This design was run with a modified .lib file in place of the original IHP SG13G2 PDK's. Gate delays, capacitances and power were changed (see the excerpt below), so these are not the results of the original IHP SG13G2. The PDK's .lef, .gds and wire RC files are unchanged.

===== config.mk =====
export PLATFORM = ihp-sg13g2
export DESIGN_NAME = rolha_refill_scheduler
export DESIGN_NICKNAME = d
export VERILOG_FILES = /design/src/rtl/rolha_refill_scheduler.sv
export SDC_FILE = /design/constraint.sdc
export NUM_CORES = 1
export LEC_CHECK = 0
export BUFFER_PORTS_ARGS = -buffer_cell sg13g2_buf_2
export CELL_PAD_IN_SITES_DETAIL_PLACEMENT = 0
export CELL_PAD_IN_SITES_GLOBAL_PLACEMENT = 1
export CORE_MARGIN = 24
export CORE_UTILIZATION = 40
export DETAILED_ROUTE_END_ITERATION = 8
export GPL_TIMING_DRIVEN = 0
export LIB_FILES = /design/modified/sg13g2_stdcell_typ_1p20V_25C.lib
export PLACE_DENSITY_LB_ADDON = 0.1
export SLEW_MARGIN = 0
export SYNTH_ARGS = -nofsm -noshare
export SYNTH_HDL_FRONTEND = slang
export SYNTH_SLANG_ARGS = --single-unit

===== constraint.sdc =====
create_clock -name clk -period 2.3 [get_ports clk]
set_input_delay 0.115 -clock clk [delete_from_list [all_inputs] [get_ports clk]]
set_output_delay 0.115 -clock clk [all_outputs]
set_load 0.02 [all_outputs]

===== src/rtl/rolha_refill_scheduler.sv =====
// rtl/rolha_refill_scheduler.sv - cork magazine/reserve owner with sequenced automatic refill
module rolha_refill_scheduler #(
    parameter int MAX_ROLHAS    = 20,
    parameter int ESTOQUE_MAX   = 15,
    parameter int REFILL_LIMIAR = 5,
    parameter int LOTE          = 10,
    parameter int CONTAGEM_INIT = 20,
    parameter int ESTOQUE_INIT  = 15,
    parameter int DISP_CICLOS   = 3
) (
    input  logic       clk,
    input  logic       Reset,
    input  logic       dec,
    input  logic       add_manual,
    output logic [4:0] contagem,
    output logic [3:0] estoque,
    output logic       disp_acionado,
    output logic       rolha_disponivel,
    output logic       alarme_rolha,
    output logic       dec_erro,
    output logic       refill_ocupado
);

    localparam int CW = (DISP_CICLOS > 1) ? $clog2(DISP_CICLOS) : 1;
    localparam logic [CW-1:0] CNT_LOAD = CW'(DISP_CICLOS - 1);
    localparam logic [4:0] MAX5  = 5'(MAX_ROLHAS);
    localparam logic [4:0] LIM5  = 5'(REFILL_LIMIAR);
    localparam logic [4:0] LOTE5 = (LOTE > 31) ? 5'd31 : 5'(LOTE);
    localparam logic [4:0] EMAX5 = 5'(ESTOQUE_MAX);

    typedef enum logic [1:0] {OCIOSO, DISPENSA, TRANSFERE} state_t;

    state_t        state_q, state_d;
    logic [CW-1:0] cnt_q, cnt_d;
    logic [4:0]    contagem_q, contagem_d;
    logic [3:0]    estoque_q, estoque_d;
    logic          add_prev_q;
    logic          dec_erro_q, dec_erro_d;

    logic          add_edge;
    logic          dec_ok;
    logic [4:0]    c_prime;
    logic [4:0]    room;
    logic [4:0]    n;
    logic [3:0]    e_base;
    logic [4:0]    e_sum;

    // State register and dispense cycle counter
    always_ff @(posedge clk or posedge Reset) begin
        if (Reset) begin
            state_q <= OCIOSO;
            cnt_q   <= '0;
        end else begin
            state_q <= state_d;
            cnt_q   <= cnt_d;
        end
    end

    // Next-state: refill request from idle, timed dispense, single-cycle transfer
    always_comb begin
        state_d = state_q;
        cnt_d   = cnt_q;
        case (state_q)
            OCIOSO: begin
                // registered count only; a dec in this cycle does not delay the request
                if (contagem_q <= LIM5 && estoque_q != 4'd0) begin
                    state_d = DISPENSA;
                    cnt_d   = CNT_LOAD;
                end
            end
            DISPENSA: begin
                if (cnt_q == '0) state_d = TRANSFERE;
                else             cnt_d   = cnt_q - 1'b1;
            end
            TRANSFERE: state_d = OCIOSO;
            default:   state_d = OCIOSO;
        endcase
    end

    // Outputs decoded from the state register so reset drops them immediately
    always_comb begin
        disp_acionado  = (state_q == DISPENSA);
        refill_ocupado = (state_q != OCIOSO);
    end

    // Count arithmetic: sealing decrement, transfer amount, saturating manual add
    always_comb begin
        add_edge   = add_manual & ~add_prev_q;
        dec_ok     = dec & (contagem_q != 5'd0);
        dec_erro_d = dec & (contagem_q == 5'd0);
        c_prime    = contagem_q - {4'd0, dec_ok};
        room       = MAX5 - c_prime;
        n          = LOTE5;
        if (room < n) n = room;
        if ({1'b0, estoque_q} < n) n = {1'b0, estoque_q};
        if (state_q == TRANSFERE) begin
            contagem_d = c_prime + n;
            e_base     = estoque_q - n[3:0];
        end else begin
            contagem_d = c_prime;
            e_base     = estoque_q;
        end
        // manual add lands after the transfer subtraction, then saturates
        e_sum     = {1'b0, e_base} + {4'd0, add_edge};
        estoque_d = (e_sum > EMAX5) ? EMAX5[3:0] : e_sum[3:0];
    end

    // Count registers, add edge sampler and error pulse
    always_ff @(posedge clk or posedge Reset) begin
        if (Reset) begin
            contagem_q <= 5'(CONTAGEM_INIT);
            estoque_q  <= 4'(ESTOQUE_INIT);
            add_prev_q <= 1'b0;
            dec_erro_q <= 1'b0;
        end else begin
            contagem_q <= contagem_d;
            estoque_q  <= estoque_d;
            add_prev_q <= add_manual;
            dec_erro_q <= dec_erro_d;
        end
    end

    assign contagem         = contagem_q;
    assign estoque          = estoque_q;
    assign dec_erro         = dec_erro_q;
    assign rolha_disponivel = (contagem_q != 5'd0);
    assign alarme_rolha     = (contagem_q == 5'd0) && (estoque_q == 4'd0);

endmodule

===== ihp-sg13g2_excerpts/config.mk =====
# Excerpt of ihp-sg13g2/config.mk
# The design's config.mk overrides what is set with ?=.
export DONT_USE_CELLS += \
sg13g2_lgcp_1 \
sg13g2_sighold \
sg13g2_slgcp_1 \
sg13g2_dfrbp_2
export IO_PLACER_V ?= Metal2
export IO_PLACER_H ?= Metal3
export CORE_MARGIN ?= 17.5
export PLACE_DENSITY ?= 0.65
export MIN_ROUTING_LAYER    ?= Metal2
export MAX_ROUTING_LAYER    ?= Metal5

===== ihp-sg13g2_excerpts/tech.lef =====
# Excerpt of ihp-sg13g2/lef/sg13g2_tech.lef
LAYER Metal1
  TYPE ROUTING ;
  DIRECTION HORIZONTAL ;
  PITCH 0.42 ;
  WIDTH 0.16 ;
END Metal1
LAYER Metal2
  TYPE ROUTING ;
  DIRECTION VERTICAL ;
  PITCH 0.48 ;
  WIDTH 0.20 ;
END Metal2
LAYER Metal3
  TYPE ROUTING ;
  DIRECTION HORIZONTAL ;
  PITCH 0.42 ;
  WIDTH 0.20 ;
END Metal3
LAYER Metal4
  TYPE ROUTING ;
  DIRECTION VERTICAL ;
  PITCH 0.48 ;
  WIDTH 0.20 ;
END Metal4
LAYER Metal5
  TYPE ROUTING ;
  DIRECTION HORIZONTAL ;
  PITCH 0.42 ;
  WIDTH 0.20 ;
END Metal5
# Excerpt of ihp-sg13g2/lef/sg13g2_stdcell.lef
SITE CoreSite
  CLASS CORE ;
  SIZE 0.48 BY 3.78 ;
END CoreSite

===== ihp-sg13g2_excerpts/setRC.tcl =====
# Excerpt of ihp-sg13g2/setRC.tcl
# Resistance in kohm and capacitance in pF, per um of wire. Final timing uses extracted values instead.
set_layer_rc -layer Metal2 -resistance 2.53519E-03 -capacitance 1.69121E-04
set_layer_rc -layer Metal3 -resistance 1.54329E-03 -capacitance 1.82832E-04
set_layer_rc -layer Metal4 -resistance 6.31424E-04 -capacitance 1.66454E-04
set_layer_rc -layer Metal5 -resistance 6.84051E-04 -capacitance 8.57431E-05
set_wire_rc -signal -resistance 2.07259E-03 -capacitance 1.73072E-04
set_wire_rc -clock -resistance 2.48603E-03 -capacitance 1.44812E-04

===== ihp-sg13g2_excerpts/modified/cells.lib =====
/* Modified .lib (not the original IHP SG13G2 values) */
/* Excerpt of the modified library that the flow read. It holds, for a selection of cell families,
   the type with the most instances after synthesis (run 1). Some cells of the worst setup path
   after layout (run 1) are included. Delay tables are given for some arcs of that path, cut to the
   rows and columns near its slews and loads. Where several tables fit an arc's edges, the slowest
   sets its delay; tables that set no delay on this path are left out. The other tables are samples,
   cut to their first index points. Everything else is left out. */
/* /design/modified/sg13g2_stdcell_typ_1p20V_25C.lib (modified) */
library (sg13g2_stdcell_typ_1p20V_25C) {
  delay_model : table_lookup;
  capacitive_load_unit (1,pf);
  leakage_power_unit : "1pW";
  time_unit : "1ns";
  voltage_unit : "1V";
  input_threshold_pct_fall : 50;
  input_threshold_pct_rise : 50;
  nom_voltage : 1.2;
  output_threshold_pct_fall : 50;
  output_threshold_pct_rise : 50;
  slew_lower_threshold_pct_fall : 20;
  slew_lower_threshold_pct_rise : 20;
  slew_upper_threshold_pct_fall : 80;
  slew_upper_threshold_pct_rise : 80;
  power_lut_template (POWER_7x7ds1) {
    variable_1 : input_transition_time;
    variable_2 : total_output_net_capacitance;
  }
  lu_table_template (TIMING_DELAY_7x7ds1) {
    variable_1 : input_net_transition;
    variable_2 : total_output_net_capacitance;
  }
  power_lut_template (passive_POWER_7x1ds1) {
    variable_1 : input_transition_time;
  }
  cell (sg13g2_a21oi_1) {
    area : 9.072;
    cell_leakage_power : 53.8042;
    pin (Y) {
      direction : "output";
      function : "!((A1*A2)+B1)";
    }
    pin (A1) {
      direction : "input";
      capacitance : 0.00262211;
      rise_capacitance : 0.00259775;
      fall_capacitance : 0.00264647;
    }
    pin (A2) {
      direction : "input";
      capacitance : 0.00265306;
      rise_capacitance : 0.00269336;
      fall_capacitance : 0.00261275;
    }
    pin (B1) {
      direction : "input";
      capacitance : 0.00250411;
      rise_capacitance : 0.00256546;
      fall_capacitance : 0.00244278;
    }
  }
  cell (sg13g2_a22oi_1) {
    area : 10.8486;
    pin (Y) {
      direction : "output";
      function : "!((A1*A2)+(B1*B2))";
      timing () {
        related_pin : "A2";
        timing_sense : negative_unate;
        timing_type : combinational;
        when : "(A1 * B1)";
        cell_rise (TIMING_DELAY_7x7ds1) {
          index_1 ("0.0186, 0.0966, 0.174");
          index_2 ("0.001, 0.0234, 0.039");
          values ( \
            "0.0337653, 0.105694, 0.154903", \
            "0.0502905, 0.124273, 0.173787", \
            "0.0606353, 0.139869, 0.189751" \
          );
        }
      }
    }
    pin (A1) {
      direction : "input";
      capacitance : 0.00270014;
      rise_capacitance : 0.0026801;
      fall_capacitance : 0.00272019;
    }
    pin (A2) {
      direction : "input";
      capacitance : 0.00269325;
      rise_capacitance : 0.00273794;
      fall_capacitance : 0.00264857;
    }
    pin (B1) {
      direction : "input";
      capacitance : 0.00264295;
      rise_capacitance : 0.00276229;
      fall_capacitance : 0.00252361;
    }
    pin (B2) {
      direction : "input";
      capacitance : 0.00262339;
      rise_capacitance : 0.00267855;
      fall_capacitance : 0.00256824;
    }
  }
  cell (sg13g2_and2_1) {
    area : 9.072;
    cell_leakage_power : 105.96;
    pin (X) {
      direction : "output";
      function : "(A*B)";
      timing () {
        related_pin : "B";
        timing_sense : positive_unate;
        timing_type : combinational;
        cell_fall (TIMING_DELAY_7x7ds1) {
          index_1 ("0.0186, 0.0966");
          index_2 ("0.001, 0.0234, 0.039");
          values ( \
            "0.0423969, 0.0813958, 0.105582", \
            "0.0671825, 0.106962, 0.131248" \
          );
        }
      }
    }
    pin (A) {
      direction : "input";
      capacitance : 0.00180522;
      rise_capacitance : 0.0018065;
      fall_capacitance : 0.00180393;
    }
    pin (B) {
      direction : "input";
      capacitance : 0.00180065;
      rise_capacitance : 0.00183854;
      fall_capacitance : 0.00176275;
    }
  }
  cell (sg13g2_buf_1) {
    area : 7.2576;
    pin (X) {
      direction : "output";
      function : "A";
      timing () {
        related_pin : "A";
        timing_sense : positive_unate;
        timing_type : combinational;
        cell_rise (TIMING_DELAY_7x7ds1) {
          index_1 ("0.0186, 0.0966");
          index_2 ("0.0234, 0.039, 0.0648");
          values ( \
            "0.0599638, 0.0826233, 0.120026", \
            "0.0775986, 0.100295, 0.137639" \
          );
        }
      }
    }
    pin (A) {
      direction : "input";
      capacitance : 0.00203705;
      rise_capacitance : 0.00206346;
      fall_capacitance : 0.00201065;
    }
  }
  cell (sg13g2_buf_2) {
    area : 9.072;
    cell_leakage_power : 81.6953;
    pin (X) {
      direction : "output";
      function : "A";
    }
    pin (A) {
      direction : "input";
      capacitance : 0.00235733;
      rise_capacitance : 0.0023967;
      fall_capacitance : 0.00231797;
    }
  }
  cell (sg13g2_dfrbpq_1) {
    area : 48.9888;
    cell_leakage_power : 352.256;
    pin (Q) {
      direction : "output";
      function : "IQ";
      timing () {
        related_pin : "CLK";
        timing_sense : non_unate;
        timing_type : rising_edge;
        cell_rise (TIMING_DELAY_7x7ds1) {
          index_1 ("0.0186, 0.0966, 0.174");
          index_2 ("0.001, 0.0234");
          values ( \
            "0.137555, 0.194969", \
            "0.170617, 0.228538", \
            "0.193206, 0.25102" \
          );
        }
      }
    }
    pin (CLK) {
      direction : "input";
      capacitance : 0.00224344;
      rise_capacitance : 0.00240517;
      fall_capacitance : 0.00205475;
      internal_power () {
        rise_power (passive_POWER_7x1ds1) {
          index_1 ("0.0186, 0.0966, 0.174");
          values ( \
            "0.0164597, 0.0158841, 0.0159235" \
          );
        }
      }
    }
    pin (D) {
      direction : "input";
      capacitance : 0.00114989;
      rise_capacitance : 0.00114172;
      fall_capacitance : 0.00115807;
    }
    pin (RESET_B) {
      direction : "input";
      capacitance : 0.00412019;
      rise_capacitance : 0.00412824;
      fall_capacitance : 0.00411349;
    }
    ff (IQ,IQN) {
      clear : "RESET_B'";
      clocked_on : "CLK";
      next_state : "D";
    }
  }
  cell (sg13g2_inv_1) {
    area : 5.4432;
    cell_leakage_power : 40.322;
    pin (Y) {
      direction : "output";
      function : "!(A)";
    }
    pin (A) {
      direction : "input";
      capacitance : 0.00215059;
      rise_capacitance : 0.0021894;
      fall_capacitance : 0.00211178;
    }
  }
  cell (sg13g2_inv_2) {
    area : 7.2576;
    pin (Y) {
      direction : "output";
      function : "!(A)";
      timing () {
        related_pin : "A";
        timing_sense : negative_unate;
        timing_type : combinational;
        cell_fall (TIMING_DELAY_7x7ds1) {
          index_1 ("0.0186, 0.0966");
          index_2 ("0.001, 0.0468, 0.078");
          values ( \
            "0.0136692, 0.0566169, 0.0838632", \
            "0.0270323, 0.0926267, 0.122482" \
          );
        }
      }
    }
    pin (A) {
      direction : "input";
      capacitance : 0.00425616;
      rise_capacitance : 0.0043323;
      fall_capacitance : 0.00418001;
    }
  }
  cell (sg13g2_mux2_1) {
    area : 18.144;
    cell_leakage_power : 93.6088;
    pin (X) {
      direction : "output";
      function : "(!S*A0)+(S*A1)";
      timing () {
        related_pin : "A0";
        timing_sense : positive_unate;
        timing_type : combinational;
        cell_rise (TIMING_DELAY_7x7ds1) {
          index_1 ("0.0186, 0.0966");
          index_2 ("0.001, 0.0234");
          values ( \
            "0.0598771, 0.1134", \
            "0.0867929, 0.140568" \
          );
        }
      }
    }
    pin (A0) {
      direction : "input";
      capacitance : 0.00247469;
      rise_capacitance : 0.00251248;
      fall_capacitance : 0.00243689;
    }
    pin (A1) {
      direction : "input";
      capacitance : 0.0025673;
      rise_capacitance : 0.00260494;
      fall_capacitance : 0.00252966;
    }
    pin (S) {
      direction : "input";
      capacitance : 0.00449478;
      rise_capacitance : 0.00453597;
      fall_capacitance : 0.00445359;
    }
  }
  cell (sg13g2_nand2_1) {
    area : 7.2576;
    cell_leakage_power : 52.8096;
    pin (Y) {
      direction : "output";
      function : "!(A*B)";
    }
    pin (A) {
      direction : "input";
      capacitance : 0.0023376;
      rise_capacitance : 0.00237139;
      fall_capacitance : 0.00230382;
    }
    pin (B) {
      direction : "input";
      capacitance : 0.00241228;
      rise_capacitance : 0.00250778;
      fall_capacitance : 0.00231676;
    }
  }
  cell (sg13g2_nand3_1) {
    area : 9.072;
    pin (Y) {
      direction : "output";
      function : "!(A*B*C)";
      timing () {
        related_pin : "B";
        timing_sense : negative_unate;
        timing_type : combinational;
        cell_fall (TIMING_DELAY_7x7ds1) {
          index_1 ("0.0186, 0.0966");
          index_2 ("0.001, 0.0234");
          values ( \
            "0.02879, 0.101867", \
            "0.0428225, 0.120455" \
          );
        }
      }
    }
    pin (A) {
      direction : "input";
      capacitance : 0.00233261;
      rise_capacitance : 0.00236175;
      fall_capacitance : 0.00230348;
    }
    pin (B) {
      direction : "input";
      capacitance : 0.00243769;
      rise_capacitance : 0.00252308;
      fall_capacitance : 0.0023523;
    }
    pin (C) {
      direction : "input";
      capacitance : 0.00241313;
      rise_capacitance : 0.0025112;
      fall_capacitance : 0.00231505;
    }
  }
  cell (sg13g2_nor2_1) {
    area : 7.2576;
    cell_leakage_power : 43.9495;
    pin (Y) {
      direction : "output";
      function : "!(A+B)";
      internal_power () {
        related_pin : "B";
        rise_power (POWER_7x7ds1) {
          index_1 ("0.0186, 0.0966, 0.174");
          index_2 ("0.001, 0.0234");
          values ( \
            "0.00257644, 0.00305833", \
            "0.00248022, 0.00276618", \
            "0.00265795, 0.00274067" \
          );
        }
      }
    }
    pin (A) {
      direction : "input";
      capacitance : 0.00304068;
      rise_capacitance : 0.00301218;
      fall_capacitance : 0.00306918;
    }
    pin (B) {
      direction : "input";
      capacitance : 0.00291906;
      rise_capacitance : 0.00299277;
      fall_capacitance : 0.00284534;
    }
  }
  cell (sg13g2_nor4_1) {
    area : 10.8864;
    pin (Y) {
      direction : "output";
      function : "!(A+B+C+D)";
      timing () {
        related_pin : "C";
        timing_sense : negative_unate;
        timing_type : combinational;
        cell_fall (TIMING_DELAY_7x7ds1) {
          index_1 ("0.0186, 0.0966, 0.174, 0.3294");
          index_2 ("0.001, 0.0234");
          values ( \
            "0.0233654, 0.0644524", \
            "0.0473477, 0.10227", \
            "0.0610065, 0.131226", \
            "0.0791002, 0.175107" \
          );
        }
      }
    }
    pin (A) {
      direction : "input";
      capacitance : 0.00298675;
      rise_capacitance : 0.0029524;
      fall_capacitance : 0.00302109;
    }
    pin (B) {
      direction : "input";
      capacitance : 0.003003;
      rise_capacitance : 0.00299387;
      fall_capacitance : 0.00301212;
    }
    pin (C) {
      direction : "input";
      capacitance : 0.00297233;
      rise_capacitance : 0.00298617;
      fall_capacitance : 0.00295848;
    }
    pin (D) {
      direction : "input";
      capacitance : 0.00283259;
      rise_capacitance : 0.00292446;
      fall_capacitance : 0.00274073;
    }
  }
  cell (sg13g2_o21ai_1) {
    area : 9.072;
    cell_leakage_power : 49.3896;
    pin (Y) {
      direction : "output";
      function : "!((A1+A2)*B1)";
      timing () {
        related_pin : "A2";
        timing_sense : negative_unate;
        timing_type : combinational;
        cell_fall (TIMING_DELAY_7x7ds1) {
          index_1 ("0.0186, 0.0966");
          index_2 ("0.001, 0.0234");
          values ( \
            "0.038536, 0.131", \
            "0.0613143, 0.165366" \
          );
        }
      }
      internal_power () {
        related_pin : "B1";
        rise_power (POWER_7x7ds1) {
          index_1 ("0.0186, 0.0966, 0.174");
          index_2 ("0.001, 0.0234, 0.039");
          values ( \
            "0.00260647, 0.00339688, 0.00338515", \
            "0.00237043, 0.00303362, 0.0030936", \
            "0.00259863, 0.00281099, 0.00302085" \
          );
        }
      }
    }
    pin (A1) {
      direction : "input";
      capacitance : 0.00273096;
      rise_capacitance : 0.00280599;
      fall_capacitance : 0.00265593;
    }
    pin (A2) {
      direction : "input";
      capacitance : 0.00270589;
      rise_capacitance : 0.00285731;
      fall_capacitance : 0.00255446;
    }
    pin (B1) {
      direction : "input";
      capacitance : 0.0025998;
      rise_capacitance : 0.00267269;
      fall_capacitance : 0.00252691;
    }
  }
  cell (sg13g2_or2_1) {
    area : 9.072;
    cell_leakage_power : 62.0433;
    pin (X) {
      direction : "output";
      function : "(A+B)";
    }
    pin (A) {
      direction : "input";
      capacitance : 0.00192563;
      rise_capacitance : 0.00191825;
      fall_capacitance : 0.00193299;
    }
    pin (B) {
      direction : "input";
      capacitance : 0.00179175;
      rise_capacitance : 0.00183219;
      fall_capacitance : 0.00175131;
    }
  }
  cell (sg13g2_or4_1) {
    area : 14.5152;
    pin (X) {
      direction : "output";
      function : "(A+B+C+D)";
      timing () {
        related_pin : "D";
        timing_sense : positive_unate;
        timing_type : combinational;
        cell_fall (TIMING_DELAY_7x7ds1) {
          index_1 ("0.0186, 0.0966");
          index_2 ("0.001, 0.0234");
          values ( \
            "0.13931, 0.225165", \
            "0.16491, 0.251115" \
          );
        }
      }
    }
    pin (A) {
      direction : "input";
      capacitance : 0.00201852;
      rise_capacitance : 0.0020288;
      fall_capacitance : 0.00200825;
    }
    pin (B) {
      direction : "input";
      capacitance : 0.00194778;
      rise_capacitance : 0.00197516;
      fall_capacitance : 0.00192041;
    }
    pin (C) {
      direction : "input";
      capacitance : 0.00192222;
      rise_capacitance : 0.00196199;
      fall_capacitance : 0.00188247;
    }
    pin (D) {
      direction : "input";
      capacitance : 0.00185819;
      rise_capacitance : 0.00193952;
      fall_capacitance : 0.00177685;
    }
  }
  cell (sg13g2_xnor2_1) {
    area : 14.5152;
    cell_leakage_power : 103.227;
    pin (Y) {
      direction : "output";
      function : "!(A^B)";
      timing () {
        related_pin : "A";
        timing_sense : non_unate;
        timing_type : combinational;
        cell_rise (TIMING_DELAY_7x7ds1) {
          index_1 ("0.0186, 0.0966");
          index_2 ("0.001, 0.0234, 0.039");
          values ( \
            "0.0293739, 0.100664, 0.149227", \
            "0.0442464, 0.118035, 0.166795" \
          );
        }
      }
    }
    pin (A) {
      direction : "input";
      capacitance : 0.00416012;
      rise_capacitance : 0.00418469;
      fall_capacitance : 0.00413556;
    }
    pin (B) {
      direction : "input";
      capacitance : 0.00376535;
      rise_capacitance : 0.00378111;
      fall_capacitance : 0.00374959;
    }
  }
}

Results with the modified .lib:
== Word-level counts from Yosys, hierarchy flattened ==
Index checks and enable logic that the tools add are counted.
W data, S select, Z words.

* Register bits after elaboration: 15
* Output and inout bits: 14
* Word-level logic and storage cells: 48

* Add/subtract/negate cells: 6
* Magnitude comparators: 4
* Equality and inequality tests: 5
* Multiplexer cells: 11
* Bitwise logic cells: 4
* Reductions and logical operators: 12

{| class="wikitable"
|+ Operators by type and width
! kind !! count
|-
| $mux W5 || 3
|-
| $mux W2 || 4
|-
| $mux W4 || 2
|-
| $pmux W2 S2 || 2
|-
| $add A4 B1 Y5 || 1
|-
| $add A5 B5 Y5 || 1
|-
| $gt A5 B4 Y1 const B || 1
|-
| $le A5 B3 Y1 const B || 1
|-
| $logic_not A5 Y1 || 1
|-
| $lt A4 B5 Y1 || 1
|-
| $lt A5 B4 Y1 const B || 1
|-
| $reduce_bool A5 Y1 || 1
|-
| $sub A5 B1 Y5 || 1
|-
| $sub A5 B5 Y5 const A || 1
|-
| $logic_not A2 Y1 || 2
|-
| $logic_not A4 Y1 || 1
|-
| $ne A2 B2 Y1 const B || 2
|-
| $reduce_bool A2 Y1 || 2
|-
| $reduce_bool A4 Y1 || 1
|-
| $sub A4 B4 Y4 || 1
|-
| $and A1 B1 Y1 || 3
|-
| $reduce_and A3 Y1 || 1
|-
| $eq A2 B1 Y1 const B || 1
|-
| $eq A2 B2 Y1 const B || 1
|-
| 5 further kinds || 6
|}

== Logic depth before layout (Yosys ltp) ==
Gate-level depths: netlist (run 1).

* Word-level depth: 13
* Gate-level depth with buffers: 11

== Worst setup path before layout (run 1) ==
Ideal clock, no wire load.

* Path kind: register -> register
* Start point: register contagem_q[0] (netlist: contagem[0])
* End point: register contagem_q[4] (netlist: contagem[4])
* Setup time: 0.106 ns
* Arrival time: 1.081 ns
* Data required time: 2.194 ns
* Slack: 1.113 ns
* Cell stages (with the launch flop): 11
* Cells stage by stage: dfrbpq_1 > nor2b_2 > mux2_1 > a22oi_1 > nor2_1 > nor3_2 > or3_1 > nand3_1 > o21ai_1 > and4_1 > o21ai_1

* Longest elaborated chain between the ends: 10

{| class="wikitable"
|+ Ends and longest elaborated chain
! item !! line !! text
|-
| from (decl) || 35 || <nowiki>logic [4:0] contagem_q, contagem_d;</nowiki>
|-
| from (signal assigned) || 111 || <nowiki>contagem_q <= 5'(CONTAGEM_INIT);</nowiki>
|-
| from (signal assigned) || 116 || <nowiki>contagem_q <= contagem_d;</nowiki>
|-
| $reduce_bool A5 Y1 || 89 || <nowiki>dec_ok = dec & (contagem_q != 5'd0);</nowiki>
|-
| $and A1 B1 Y1 || 89 ||
|-
| $sub A5 B1 Y5 (*) || 91 || <nowiki>c_prime = contagem_q - {4'd0, dec_ok};</nowiki>
|-
| $sub A5 B5 Y5 || 92 || <nowiki>room = MAX5 - c_prime;</nowiki>
|-
| $lt A5 B4 Y1 || 94 || <nowiki>if (room < n) n = room;</nowiki>
|-
| $mux W5 || 94 ||
|-
| $lt A4 B5 Y1 || 95 || <nowiki>if ({1'b0, estoque_q} < n) n = {1'b0, estoque_q};</nowiki>
|-
| $mux W5 || 95 ||
|-
| $add A5 B5 Y5 || 97 || <nowiki>contagem_d = c_prime + n;</nowiki>
|-
| $mux W5 (*) || 96 || <nowiki>if (state_q == TRANSFERE) begin</nowiki>
|}

Every way passes the cells marked *; elsewhere a longest branch is shown, timed or not.
A chain may end at the register's enable or synchronous reset.

== Worst setup path after layout (run 1) ==
* Start point: register contagem_q[2] (netlist: contagem[2])
* End point: register contagem_q[4] (netlist: contagem[4])

Same word-level chain as after synthesis.

== Cells and area after synthesis (run 1), for the excerpt's cell types ==
{| class="wikitable"
|+ Cells by type
! cell !! count !! total area (um^2)
|-
| nor2_1 || 22 || 159.7
|-
| o21ai_1 || 20 || 181.4
|-
| dfrbpq_1 || 15 || 734.8
|-
| a21oi_1 || 13 || 117.9
|-
| nand2_1 || 12 || 87.1
|-
| inv_1 || 12 || 65.3
|-
| nand3_1 || 8 || 72.6
|-
| xnor2_1 || 6 || 87.1
|-
| mux2_1 || 5 || 90.7
|-
| a22oi_1 || 4 || 43.4
|-
| and2_1 || 4 || 36.3
|-
| or2_1 || 4 || 36.3
|-
| nor4_1 || 3 || 32.7
|-
| buf_2 || 3 || 27.2
|-
| inv_2 || 3 || 21.8
|-
| buf_1 || 2 || 14.5
|-
| or4_1 || 1 || 14.5
|-
| other types (16) || 52 || 602.4
|-
| all cells || 189 || 2425.7
|}

== Slew, load and delay along the final worst setup path (run 1) ==
With extracted wires. A load is pins plus wire; the timer also models wire resistance, so a delay can differ from the table's value at that load.

* Path kind: register -> register
* Clock arrival at the launching flip-flop: 0.0878 ns

{| class="wikitable"
|+ Arc by arc
! cell !! pins !! edge in and out !! wire delay to the input (ns) !! input transition (ns) !! load (pF) !! cell delay (ns)
|-
| dfrbpq_1 || CLK to Q || rise to rise || 0.0000 || 0.0186 || 0.0081 || 0.1557
|-
| buf_8 || A to X || rise to rise || 0.0000 || 0.0377 || 0.0094 || 0.0356
|-
| buf_1 || A to X || rise to rise || 0.0001 || 0.0100 || 0.0376 || 0.0783
|-
| inv_2 || A to Y || rise to fall || 0.0001 || 0.0823 || 0.0306 || 0.0640
|-
| or4_1 || D to X || fall to fall || 0.0002 || 0.0518 || 0.0178 || 0.2147
|-
| and2_1 || B to X || fall to fall || 0.0002 || 0.0907 || 0.0068 || 0.0756
|-
| a21oi_1 || B1 to Y || fall to rise || 0.0000 || 0.0225 || 0.0207 || 0.0896
|-
| nor4_1 || C to Y || rise to fall || 0.0003 || 0.1058 || 0.0034 || 0.0550
|-
| a22oi_1 || A2 to Y || fall to rise || 0.0000 || 0.0369 || 0.0132 || 0.0770
|-
| nand3_1 || B to Y || rise to fall || 0.0002 || 0.0792 || 0.0156 || 0.0895
|-
| o21ai_1 || A2 to Y || fall to rise || 0.0002 || 0.0810 || 0.0110 || 0.1518
|-
| and4_1 || A to X || rise to rise || 0.0001 || 0.1429 || 0.0047 || 0.1191
|-
| o21ai_1 || A2 to Y || rise to fall || 0.0000 || 0.0320 || 0.0021 || 0.0472
|}

* Arrival time: 1.3424 ns
* Data required time: 2.2841 ns
* Slack: 0.9417 ns

Results with the modified .lib:
==> flow_metrics.env, run 1 <==
export IMPL_status="completed"
export IMPL_yosys_warnings=1
export IMPL_detail_route_first_pass_iterations=4
export IMPL_required_ns=2.28
export IMPL_ys_types=33
export IMPL_drc=0
export IMPL_cp_start_kind="flop"
export IMPL_slew_violations=0
export IMPL_die_h_um=125.9
export IMPL_cts_inserted_buffers=5
export IMPL_postCtsSetupRepairBufs=0
export IMPL_rsz0062_at_grt="no"
export IMPL_cts_max_level=2
export IMPL_grt_remaining_overflow=0
export IMPL_rrSetupSlack_ns=0.94
export IMPL_p_int_mw=1.346
export IMPL_clk_pin_slew_worst_paths_ns=0.02
export IMPL_drv_fanout=0
export IMPL_fin_crit_sh_pct=59.06
export IMPL_worst_setup_path_end_kind="flop"
export IMPL_routed_wl_um=5244
export IMPL_vias_per_cell=6.345
export IMPL_syn_inst=189
export IMPL_die_w_um=125.9
export IMPL_syn_cell_area_um2=2426
export IMPL_fin_crit_ns=1.358
export IMPL_ir_drop_v=0.003896
export IMPL_critPathLaunch="contagem[2]$_DFF_PP1_"
export IMPL_relSlewSlack_pct=88.03
export IMPL_reg2reg_from="contagem[2]$_DFF_PP1_"
export IMPL_cp_endpoint="contagem[4]$_DFF_PP1_"
export IMPL_tritoncts="built"
export IMPL_grt_pass1_wl_um=8352
export IMPL_cts_path_max_buffers=2
export IMPL_placementRows=19
export IMPL_synthesis_nets=193
export IMPL_grt_pass1_vias=1374
export IMPL_boundaryPins=18
export IMPL_r2r_cells=12
export IMPL_synth_avg_cell_area_um2=12.84
export IMPL_fin_nets=225
export IMPL_drtAntennaViolNets=0
export IMPL_fmax_mhz=736.2
export IMPL_drv_cap=0
export IMPL_insertion_delay_ns=0.09
export IMPL_tap_cells=0
export IMPL_hold_violations=0
export IMPL_antenna_found_initial=0
export IMPL_power_frac_comb_pct=53.2
export IMPL_tns_ns=0
export IMPL_vias=1396
export IMPL_cts_hold_buf=0
export IMPL_grt_max_degree=9
export IMPL_fp_coreArea_um2=5585
export IMPL_post_cts_resized=0
export IMPL_power_mw=2.004
export IMPL_netSwitchingFraction_pct=32.83
export IMPL_dp_hpwl_um=4161
export IMPL_die_area_um2=15840
export IMPL_diodes=0
export IMPL_p_per_area_nw_per_um2=736.9
export IMPL_grt_use_total_pct=4.611
export IMPL_gp_congestion=0.4877
export IMPL_root_buffer="buf_4"
export IMPL_syn_to_final_growth_pct=12.12
export IMPL_io_buffers=17
export IMPL_wl_per_cell_um=23.84
export IMPL_cp_data_arrival_time_ns=1.34
export IMPL_ys_seq_area_share_pct=30.29
export IMPL_tightest_slew_ns=0.3001
export IMPL_clock_power_share_pct=7.3
export IMPL_seq_power_share_pct=39.5
export IMPL_p_sw_mw=0.6579
export IMPL_r2r_end="contagem[4]$_DFF_PP1_"
export IMPL_path_max_fanout=8
export IMPL_drive_gt1_share_pct=17.27
export IMPL_leakage_nw=115.8
export IMPL_synth_seq_cells=15
export IMPL_path_class="reg -> reg"
export IMPL_cts_sinks=15
export IMPL_finalSetupViolCount=0
export IMPL_drtIter0Drc=90
export IMPL_hold_path_class="in -> reg"
export IMPL_start_util_pct=43.44
export IMPL_skew_ns=0.003249
synthesized netlist by cell type:
master / instances / area (µm²)
a221oi_1: 3 / 43.55
buf_8: 2 / 47.17
a22oi_1: 4 / 43.39
or4_1: 1 / 14.52
a21o_1: 3 / 38.10
inv_2: 3 / 21.77
nand2b_1: 9 / 81.65
nor2b_1: 7 / 63.50
mux2_1: 5 / 90.72
nand2_1: 12 / 87.09
nor2b_2: 1 / 12.70
xor2_1: 2 / 29.03
and3_1: 1 / 12.70
nand4_1: 7 / 76.20
nor3_2: 1 / 16.33
or3_1: 1 / 12.70
a21oi_1: 13 / 117.9
nor4_1: 3 / 32.66
nor2_2: 1 / 10.89
buf_2: 3 / 27.22
dfrbpq_1: 15 / 734.8
o21ai_1: 20 / 181.4
buf_1: 2 / 14.52
nor3_1: 8 / 72.58
nand3b_1: 1 / 12.70
inv_1: 12 / 65.32
nand3_1: 8 / 72.58
nor2_1: 22 / 159.7
and2_1: 4 / 36.29
xnor2_1: 6 / 87.09
and4_1: 1 / 14.52
a21oi_2: 4 / 58.06
or2_1: 4 / 36.29
worst min-delay path by stage:
stage | startpoint | to | slack [ns] | cells after the start
finish | add_manual | add_prev_q$_DFF_PP0_ | 0.09 | 1
global route | add_manual | add_prev_q$_DFF_PP0_ | 0.09 | 1
CTS | add_manual | add_prev_q$_DFF_PP0_ | 0.09 | 1
detailed placement | add_manual | add_prev_q$_DFF_PP0_ | 0.18 | 1
global placement | add_manual | add_prev_q$_DFF_PP0_ | 0.18 | 1
floorplan | add_manual | add_prev_q$_DFF_PP0_ | 0.14 | 0
cell families after synthesis:
logic type | synth area share, %
AND/OR/NAND/NOR | 34.03
flip-flops | 30.29
XOR/XNOR | 4.787
AO/OA/AOI/OAI | 19.89
buffers and inverters | 7.256
multiplexers | 3.740
power by group through the flow:
stage / Sequential (mW) / Combinational, mW / Clock [mW]
floorplan: 0.798 / 0.794 / 0
global placement: 0.791 / 1.02 / 0
CTS: 0.792 / 1.07 / 0.146
detailed placement: 0.795 / 1.06 / 0
global route: 0.800 / 1.17 / 0.157
finish: 0.792 / 1.07 / 0.146
through the flow:
| stage | utilization [%] | hold slack (ns) | cell area, µm² | cells | setup slack (ns) |
|---|---|---|---|---|---|
| CTS | 48.70 | 0.08636 | 2720 | 220 | 0.9443 |
| detailed placement | 47.24 | 0.1784 | 2638 | 214 | 0.9497 |
| global route | 48.70 | 0.08514 | 2720 | 220 | 0.8359 |
| finish | 48.70 | 0.08821 | 2720 | 220 | 0.9417 |
| floorplan | - | 0.1434 | 2426 | 189 | 1.113 |
| global placement | 46.20 | 0.1762 | 2580 | 206 | 0.9973 |
metal layers:
layer   vias up  GRT usage (%)  routed length (µm)
Metal3       15          7.710                2479
Metal4        0              0                  71
Metal2      650          11.10                2693
Metal1      731              -                   -
Metal5        -              0                   0
cell type report:
cell class	count	area (µm²)
timing repair buffer	25	212.3
sequential	15	734.8
buffer	7	88.91
inverter	15	87.09
multi-input combinational	152	1515
clock buffer	6	81.65
fill	363	2865
critical path, cell delays in order, from the launching register on:
cell	delay, ns
dfrbpq_1	0.16
buf_8	0.04
buf_1	0.08
inv_2	0.06
or4_1	0.21
and2_1	0.08
a21oi_1	0.09
nor4_1	0.05
a22oi_1	0.08
nand3_1	0.09
o21ai_1	0.15
and4_1	0.12
o21ai_1	0.05
sequential cells by signal, summed over array words and instances, names as in the netlist:
| name | flops |
|---|---|
| estoque | 4 |
| contagem | 5 |
| state_q | 2 |
| cnt_q | 2 |
| dec_erro | 1 |
| add_prev_q | 1 |
cells in the final DEF, fill, tap and decap left out, types with 7 or more instances in the layout:
cell      count
a21oi_1      13
buf_1        10
buf_2        21
dfrbpq_1     15
inv_1        12
nand2_1      12
nand2b_1      9
nand3_1       8
nand4_1       7
nor2_1       22
nor2b_1       7
nor3_1        8
o21ai_1      20
No activity file was read; power rests on OpenSTA's default activity.
==> run 2: changes to the inputs <==
- clock period: 2.3 -> 1.1 ns (I/O delays scaled with it)
Results with the modified .lib:
==> run 2 against run 1 <==
The run now ends with negative setup slack unresolved. Count of clock-buffer cells in the layout increased by 1. Setup slack worse by 1.1 ns. Hold slack got worse by 0.062 ns. Non-clock buffer count rose by 78. Via count grew 23%. Critical path depth stayed put. Utilization grew 15 points. Power grew to 2.6 times the previous value. Sequential cell count is the same. Maximum frequency rose by 8.3%. Cell area up 30%. Clock power increased by 120%. Highest routed layer is now Metal5.
==> flow_metrics.env, run 2 (synthesis results as in run 1) <==
export IMPL_skew_ns=0.003638
export IMPL_slew_violations=0
export IMPL_hold_depth=1
export IMPL_required_ns=1.08
export IMPL_detail_route_first_pass_iterations=4
export IMPL_grt_pass1_wl_um=10340
export IMPL_cts_sinks=15
export IMPL_cts_inserted_buffers=5
export IMPL_vias_per_cell=5.736
export IMPL_cp_data_arrival_time_ns=1.23
export IMPL_gp_congestion=0.4693
export IMPL_fillerInstances=310
export IMPL_finalSetupViolCount=7
export IMPL_p_per_area_nw_per_um2=1450
export IMPL_drv_cap=0
export IMPL_hold_path_class="in -> reg"
export IMPL_largest_register_ffs=5
export IMPL_final_area_um2=3534
export IMPL_start_util_pct=43.44
export IMPL_rsz0062_at_grt="yes"
export IMPL_leakage_nw=89.42
export IMPL_dr_wl_metal4_um=473
export IMPL_root_buffer="buf_4"
export IMPL_hold_end="add_prev_q$_DFF_PP0_"
export IMPL_route_metal3_wl_um=2470
export IMPL_cts_hold_buf=0
export IMPL_syn_to_final_growth_pct=45.70
export IMPL_grt_pass1_vias=1677
export IMPL_fin_crit_ns=1.255
export IMPL_final_common_cell="buf_1"
export IMPL_path_class="reg -> reg"
export IMPL_setup_slack_ns=-0.1546
export IMPL_final_cell_mix="buf_1 (70), buf_2 (35), o21ai_1 (20)"
export IMPL_hold_violations=0
export IMPL_die_area_um2=15840
export IMPL_worstHoldStart="add_manual"
export IMPL_fin_nets=303
export IMPL_insertion_delay_ns=0.09
export IMPL_drive_gt1_share_pct=27.42
export IMPL_r2r_end="contagem[4]$_DFF_PP1_"
export IMPL_relSlewSlack_pct=90.96
export IMPL_fmax_mhz=797.1
export IMPL_wl_per_cell_um=21.39
export IMPL_fin_crit_sh_pct=114.1
export IMPL_cp_start_kind="flop"
export IMPL_ir_drop_v=0.01750
export IMPL_drc=0
export IMPL_drtIter0Drc=154
export IMPL_r2r_cells=12
export IMPL_grt_remaining_overflow=0
export IMPL_grt_max_degree=9
export IMPL_tns_ns=-0.4349
export IMPL_antenna_found_initial=0
export IMPL_cts_max_level=2
export IMPL_holdWs_ns=0.02586
export IMPL_tightest_slew_ns=0.2266
export IMPL_dp_hpwl_um=4234
export IMPL_tap_cells=0
export IMPL_failed_checks="negative setup slack"
export IMPL_vias=1715
export IMPL_worst_setup_path_end_kind="flop"
export IMPL_placementRows=19
export IMPL_routed_wl_um=6396
export IMPL_critPathLaunch="contagem[0]$_DFF_PP0_"
export IMPL_wl_metal2_um=3435
export IMPL_diodes=0
export IMPL_reg2reg_from="contagem[0]$_DFF_PP0_"
export IMPL_io_buffers=17
export IMPL_post_dp_cell_area_um2=2649
export IMPL_fp_coreArea_um2=5585
export IMPL_drtAntennaViolNets=0
export IMPL_drv_fanout=0
export IMPL_path_max_fanout=5
export IMPL_die_h_um=125.9
export IMPL_cts_path_max_buffers=2
export IMPL_tritoncts="built"
export IMPL_die_w_um=125.9
export IMPL_status="complete, but fails checks"
export IMPL_rrSetupSlack_ns=-0.15
export IMPL_grt_use_total_pct=5.647
export IMPL_boundaryPins=18
export IMPL_clk_pin_slew_worst_paths_ns=0.02
==> run 2: cell count changes in the layout (fill, tap and decap cells not counted), sizes merged <==
cell / previous run / this run
buf: 38 / 117
==> run 2: layer usage <==
metal	vias up	global-route usage, %	part of all wire, %
Metal5	-	0	0.25
Metal3	80	7.732	39
Metal1	893	-	-
Metal4	2	0.4101	7.4
Metal2	740	15.41	54
==> run 2: stage by stage <==
stage | setup WS (ns) | std cells | utilization [%] | power (mW)
after floorplan | -0.03622 | 189 | - | 3.335
after global placement | -0.2111 | 206 | 46.26 | 3.799
after detailed placement | -0.2615 | 215 | 47.43 | 3.888
after CTS | -0.08267 | 290 | 60.14 | 4.923
after global routing | -0.2336 | 299 | 63.29 | 5.511
final | -0.1546 | 299 | 63.29 | 5.127
==> run 2: worst max path at each step <==
stage / endpoint / slack (ns) / depth (start not counted)
finish: contagem[4]$_DFF_PP1_ / -0.15 / 12
global route: contagem[4]$_DFF_PP1_ / -0.23 / 13
CTS: contagem[4]$_DFF_PP1_ / -0.08 / 11
detailed placement: contagem[4]$_DFF_PP1_ / -0.26 / 11
global placement: contagem[4]$_DFF_PP1_ / -0.21 / 11
floorplan: contagem[4]$_DFF_PP1_ / -0.04 / 10
==> run 2: what timing repair did <==
| action | 4_1_cts | 5_1_grt |
|---|---|---|
| setup buffers | 70 | 27 |
| pin swaps | 31 | 29 |
| gates resized for setup | 26 | 22 |
| cloned | 0 | 0 |
| endpoints found under the setup margin | 8 | 9 |
==> run 2: power by group <==
group | switching, mW | internal, mW | total, mW
logic | 1.47 | 1.66 | 3.14
clock network | 0.120 | 0.194 | 0.315
registers | 0.0860 | 1.59 | 1.68
==> run 2: worst max-delay path, cell delays in order, from the launching register on <==
cell	delay, ns
dfrbpq_2	0.17
nor2b_2	0.07
buf_1	0.04
nor4_2	0.09
nor4_2	0.06
or2_1	0.11
buf_2	0.04
nor3_2	0.07
or3_1	0.11
nand3_1	0.09
o21ai_1	0.12
and4_1	0.12
o21ai_1	0.06
==> run 2: area by class of cell <==
type	count	area, µm²	area share, %
Buffer	6	79.83	2.259
Timing Repair Buffer	104	907.2	25.67
Multi-Input combinational cell	152	1608	45.48
Clock buffer	7	88.91	2.515
Sequential cell	15	745.7	21.10
Inverter	15	105.2	2.977
==> run 3: changes to the inputs <==
- GPL_TIMING_DRIVEN: 0 -> not set
Results with the modified .lib:
==> run 3 against run 2 <==
The flow still finishes with violations (negative setup slack). Cell area fell by 9.4%. Power fell by 8.1%. Combinational power fell by 14%. Via count fell by 3.0%. Cell count fell by 7.4%. Routed wire length fell by 4.3%. Global-route usage fell by 0.31 points. Die area did not move. Sequential power barely moved. Register-to-register slack improved by 0.08 ns. Clock power rose by 2%. Hold slack improved by 0.0019 ns. Critical path type unchanged. Largest power group unchanged.
==> flow_metrics.env, run 3 (synthesis results as in run 1) <==
export IMPL_rsz0062_at_grt="yes"
export IMPL_failed_checks="negative setup slack"
export IMPL_largest_register_ffs=5
export IMPL_root_buffer="buf_4"
export IMPL_syn_to_final_growth_pct=31.94
export IMPL_final_area_um2=3201
export IMPL_status="complete, but fails checks"
export IMPL_clock_power_share_pct=6.8
export IMPL_vias_per_cell=6.007
export IMPL_power_mw=4.712
export IMPL_placementRows=19
export IMPL_cts_inserted_buffers=5
export IMPL_antenna_found_initial=0
export IMPL_tightest_slew_ns=0.2006
export IMPL_insertion_delay_ns=0.09
export IMPL_finalSetupViolCount=6
export IMPL_vias=1664
export IMPL_p_int_mw=3.135
export IMPL_fin_nets=281
export IMPL_tritoncts="built"
export IMPL_die_area_um2=15840
export IMPL_cp_start_kind="flop"
export IMPL_routed_wl_um=6124
export IMPL_fmax_mhz=849.1
export IMPL_tap_cells=0
export IMPL_path_class="reg -> reg"
export IMPL_post_dp_cell_area_um2=2869
export IMPL_grt_pass1_vias=1580
export IMPL_drtAntennaViolNets=0
export IMPL_cts_max_level=2
export IMPL_skew_ns=0.004362
export IMPL_cts_sinks=15
export IMPL_gp_congestion=0.4803
export IMPL_io_buffers=17
export IMPL_place_inst=249
export IMPL_required_ns=1.07
export IMPL_cp_data_arrival_time_ns=1.15
export IMPL_final_cell_mix="buf_1 (57), buf_2 (31), nor2_1 (21)"
export IMPL_slew_violations=0
export IMPL_holdWs_ns=0.02780
export IMPL_diodes=0
export IMPL_netSwitchingFraction_pct=33.46
export IMPL_dp_worst_setup_slack_ns=-0.05872
export IMPL_drv_cap=0
export IMPL_dp_hpwl_um=4676
export IMPL_drive_gt1_share_pct=21.66
export IMPL_critPathTopFamily="simple AND/OR/NAND/NOR gates"
export IMPL_slowest_delay_ns=0.15
export IMPL_crit_chain="or2_1 -> o21ai_1 -> a221oi_1 -> buf_2 -> nor2b_2 -> mux2_1 -> or3_1 -> nand3_1 -> buf_1 -> nand4_1 -> and4_1 -> o21ai_1"
export IMPL_p_per_area_nw_per_um2=1472
export IMPL_grt_remaining_overflow=0
export IMPL_hold_violations=0
export IMPL_power_frac_comb_pct=57.3
export IMPL_grt_max_degree=9
export IMPL_cpMostUsedCell="o21ai_1"
export IMPL_boundaryPins=18
export IMPL_setup_slack_ns=-0.07768
export IMPL_ir_drop_v=0.01260
export IMPL_detail_route_first_pass_iterations=4
export IMPL_grt_pass1_wl_um=9662
export IMPL_relSlewSlack_pct=92.00
export IMPL_post_route_util_pct=57.31
export IMPL_hold_path_class="in -> reg"
export IMPL_drv_fanout=0
export IMPL_fin_crit_ns=1.178
export IMPL_final_common_cell="buf_1"
export IMPL_path_max_fanout=4
export IMPL_stdcell_count=277
export IMPL_tns_ns=-0.2898
export IMPL_seq_power_share_pct=35.8
export IMPL_die_w_um=125.9
export IMPL_die_h_um=125.9
export IMPL_start_util_pct=43.44
export IMPL_fin_crit_sh_pct=107.1
export IMPL_cts_path_max_buffers=2
export IMPL_leakage_nw=97.30
export IMPL_grt_use_total_pct=5.334
export IMPL_rrSetupSlack_ns=-0.08
export IMPL_path_buf_inv=2
export IMPL_fp_coreArea_um2=5585
export IMPL_wl_per_cell_um=22.11
export IMPL_drtIter0Drc=99
export IMPL_slowest_stage="dfrbpq_2"
export IMPL_drc=0
export IMPL_p_sw_mw=1.577
export IMPL_worst_setup_path_end_kind="flop"
export IMPL_clk_pin_slew_worst_paths_ns=0.02
==> run 3: cell count changes in the layout (fill, tap and decap cells not counted), moves of 3 or more <==
cell	before	now
a21oi_1	7	10
a21oi_2	10	7
buf_1	70	57
buf_2	35	31
buf_8	5	1
nor2_1	18	21
nor2_2	5	2
==> run 3: area by class of cell <==
| cell class | instances | area (µm²) |
|---|---|---|
| clock buffer | 7 | 88.91 |
| sequential | 15 | 742.1 |
| timing repair buffer | 88 | 716.7 |
| inverter | 15 | 87.09 |
| multi-input combinational | 152 | 1566 |
| fill | 354 | 2384 |
==> run 3: timing repair <==
action                                  CTS  global route
gates cloned                              0             0
endpoints found under the setup margin    4             8
setup buffers                            16            12
gates resized for setup                   8            12
hold buffers                              0             0
pin swaps                                 9            22
==> run 3: worst reg2reg max path, stage by stage (launching register included) <==
cell and delay [ns]:
dfrbpq_2 0.15, or2_1 0.13, o21ai_1 0.11, a221oi_1 0.05, buf_2 0.05, nor2b_2 0.06, mux2_1 0.09, or3_1 0.15
nand3_1 0.04, buf_1 0.04, nand4_1 0.05, and4_1 0.06, o21ai_1 0.09
==> run 3: path summary, 6_finish.rpt <==
kind	startpoint	to	cells past startpoint
max	contagem[3]$_DFF_PP0_	contagem[4]$_DFF_PP1_	12
min	add_manual	add_prev_q$_DFF_PP0_	1
max reg2reg	contagem[3]$_DFF_PP0_	contagem[4]$_DFF_PP1_	12
min reg2reg	cnt_q[1]$_DFFE_PP0P_	state_q[1]$_DFFE_PP0P_	1
max in group asynchronous	Reset	contagem[3]$_DFF_PP0_	3
min in group asynchronous	Reset	cnt_q[1]$_DFFE_PP0P_	2
==> run 3: per-layer routing <==
layer   global-route usage [%]  share of wire (%)  routed length, µm
Metal2                   14.29                 53               3229
Metal3                   7.800                 42               2566
Metal4                       0                5.4                328
Metal5                       0                  0                  0
==> run 3: power groups by stage <==
stage / logic [mW] / registers [mW] / clock network (mW)
after floorplan: 1.66 / 1.68 / 0
after global placement: 2.37 / 1.67 / 0
after detailed placement: 2.40 / 1.68 / 0
after CTS: 2.59 / 1.69 / 0.332
after global routing: 2.98 / 1.71 / 0.361
final: 2.70 / 1.69 / 0.322
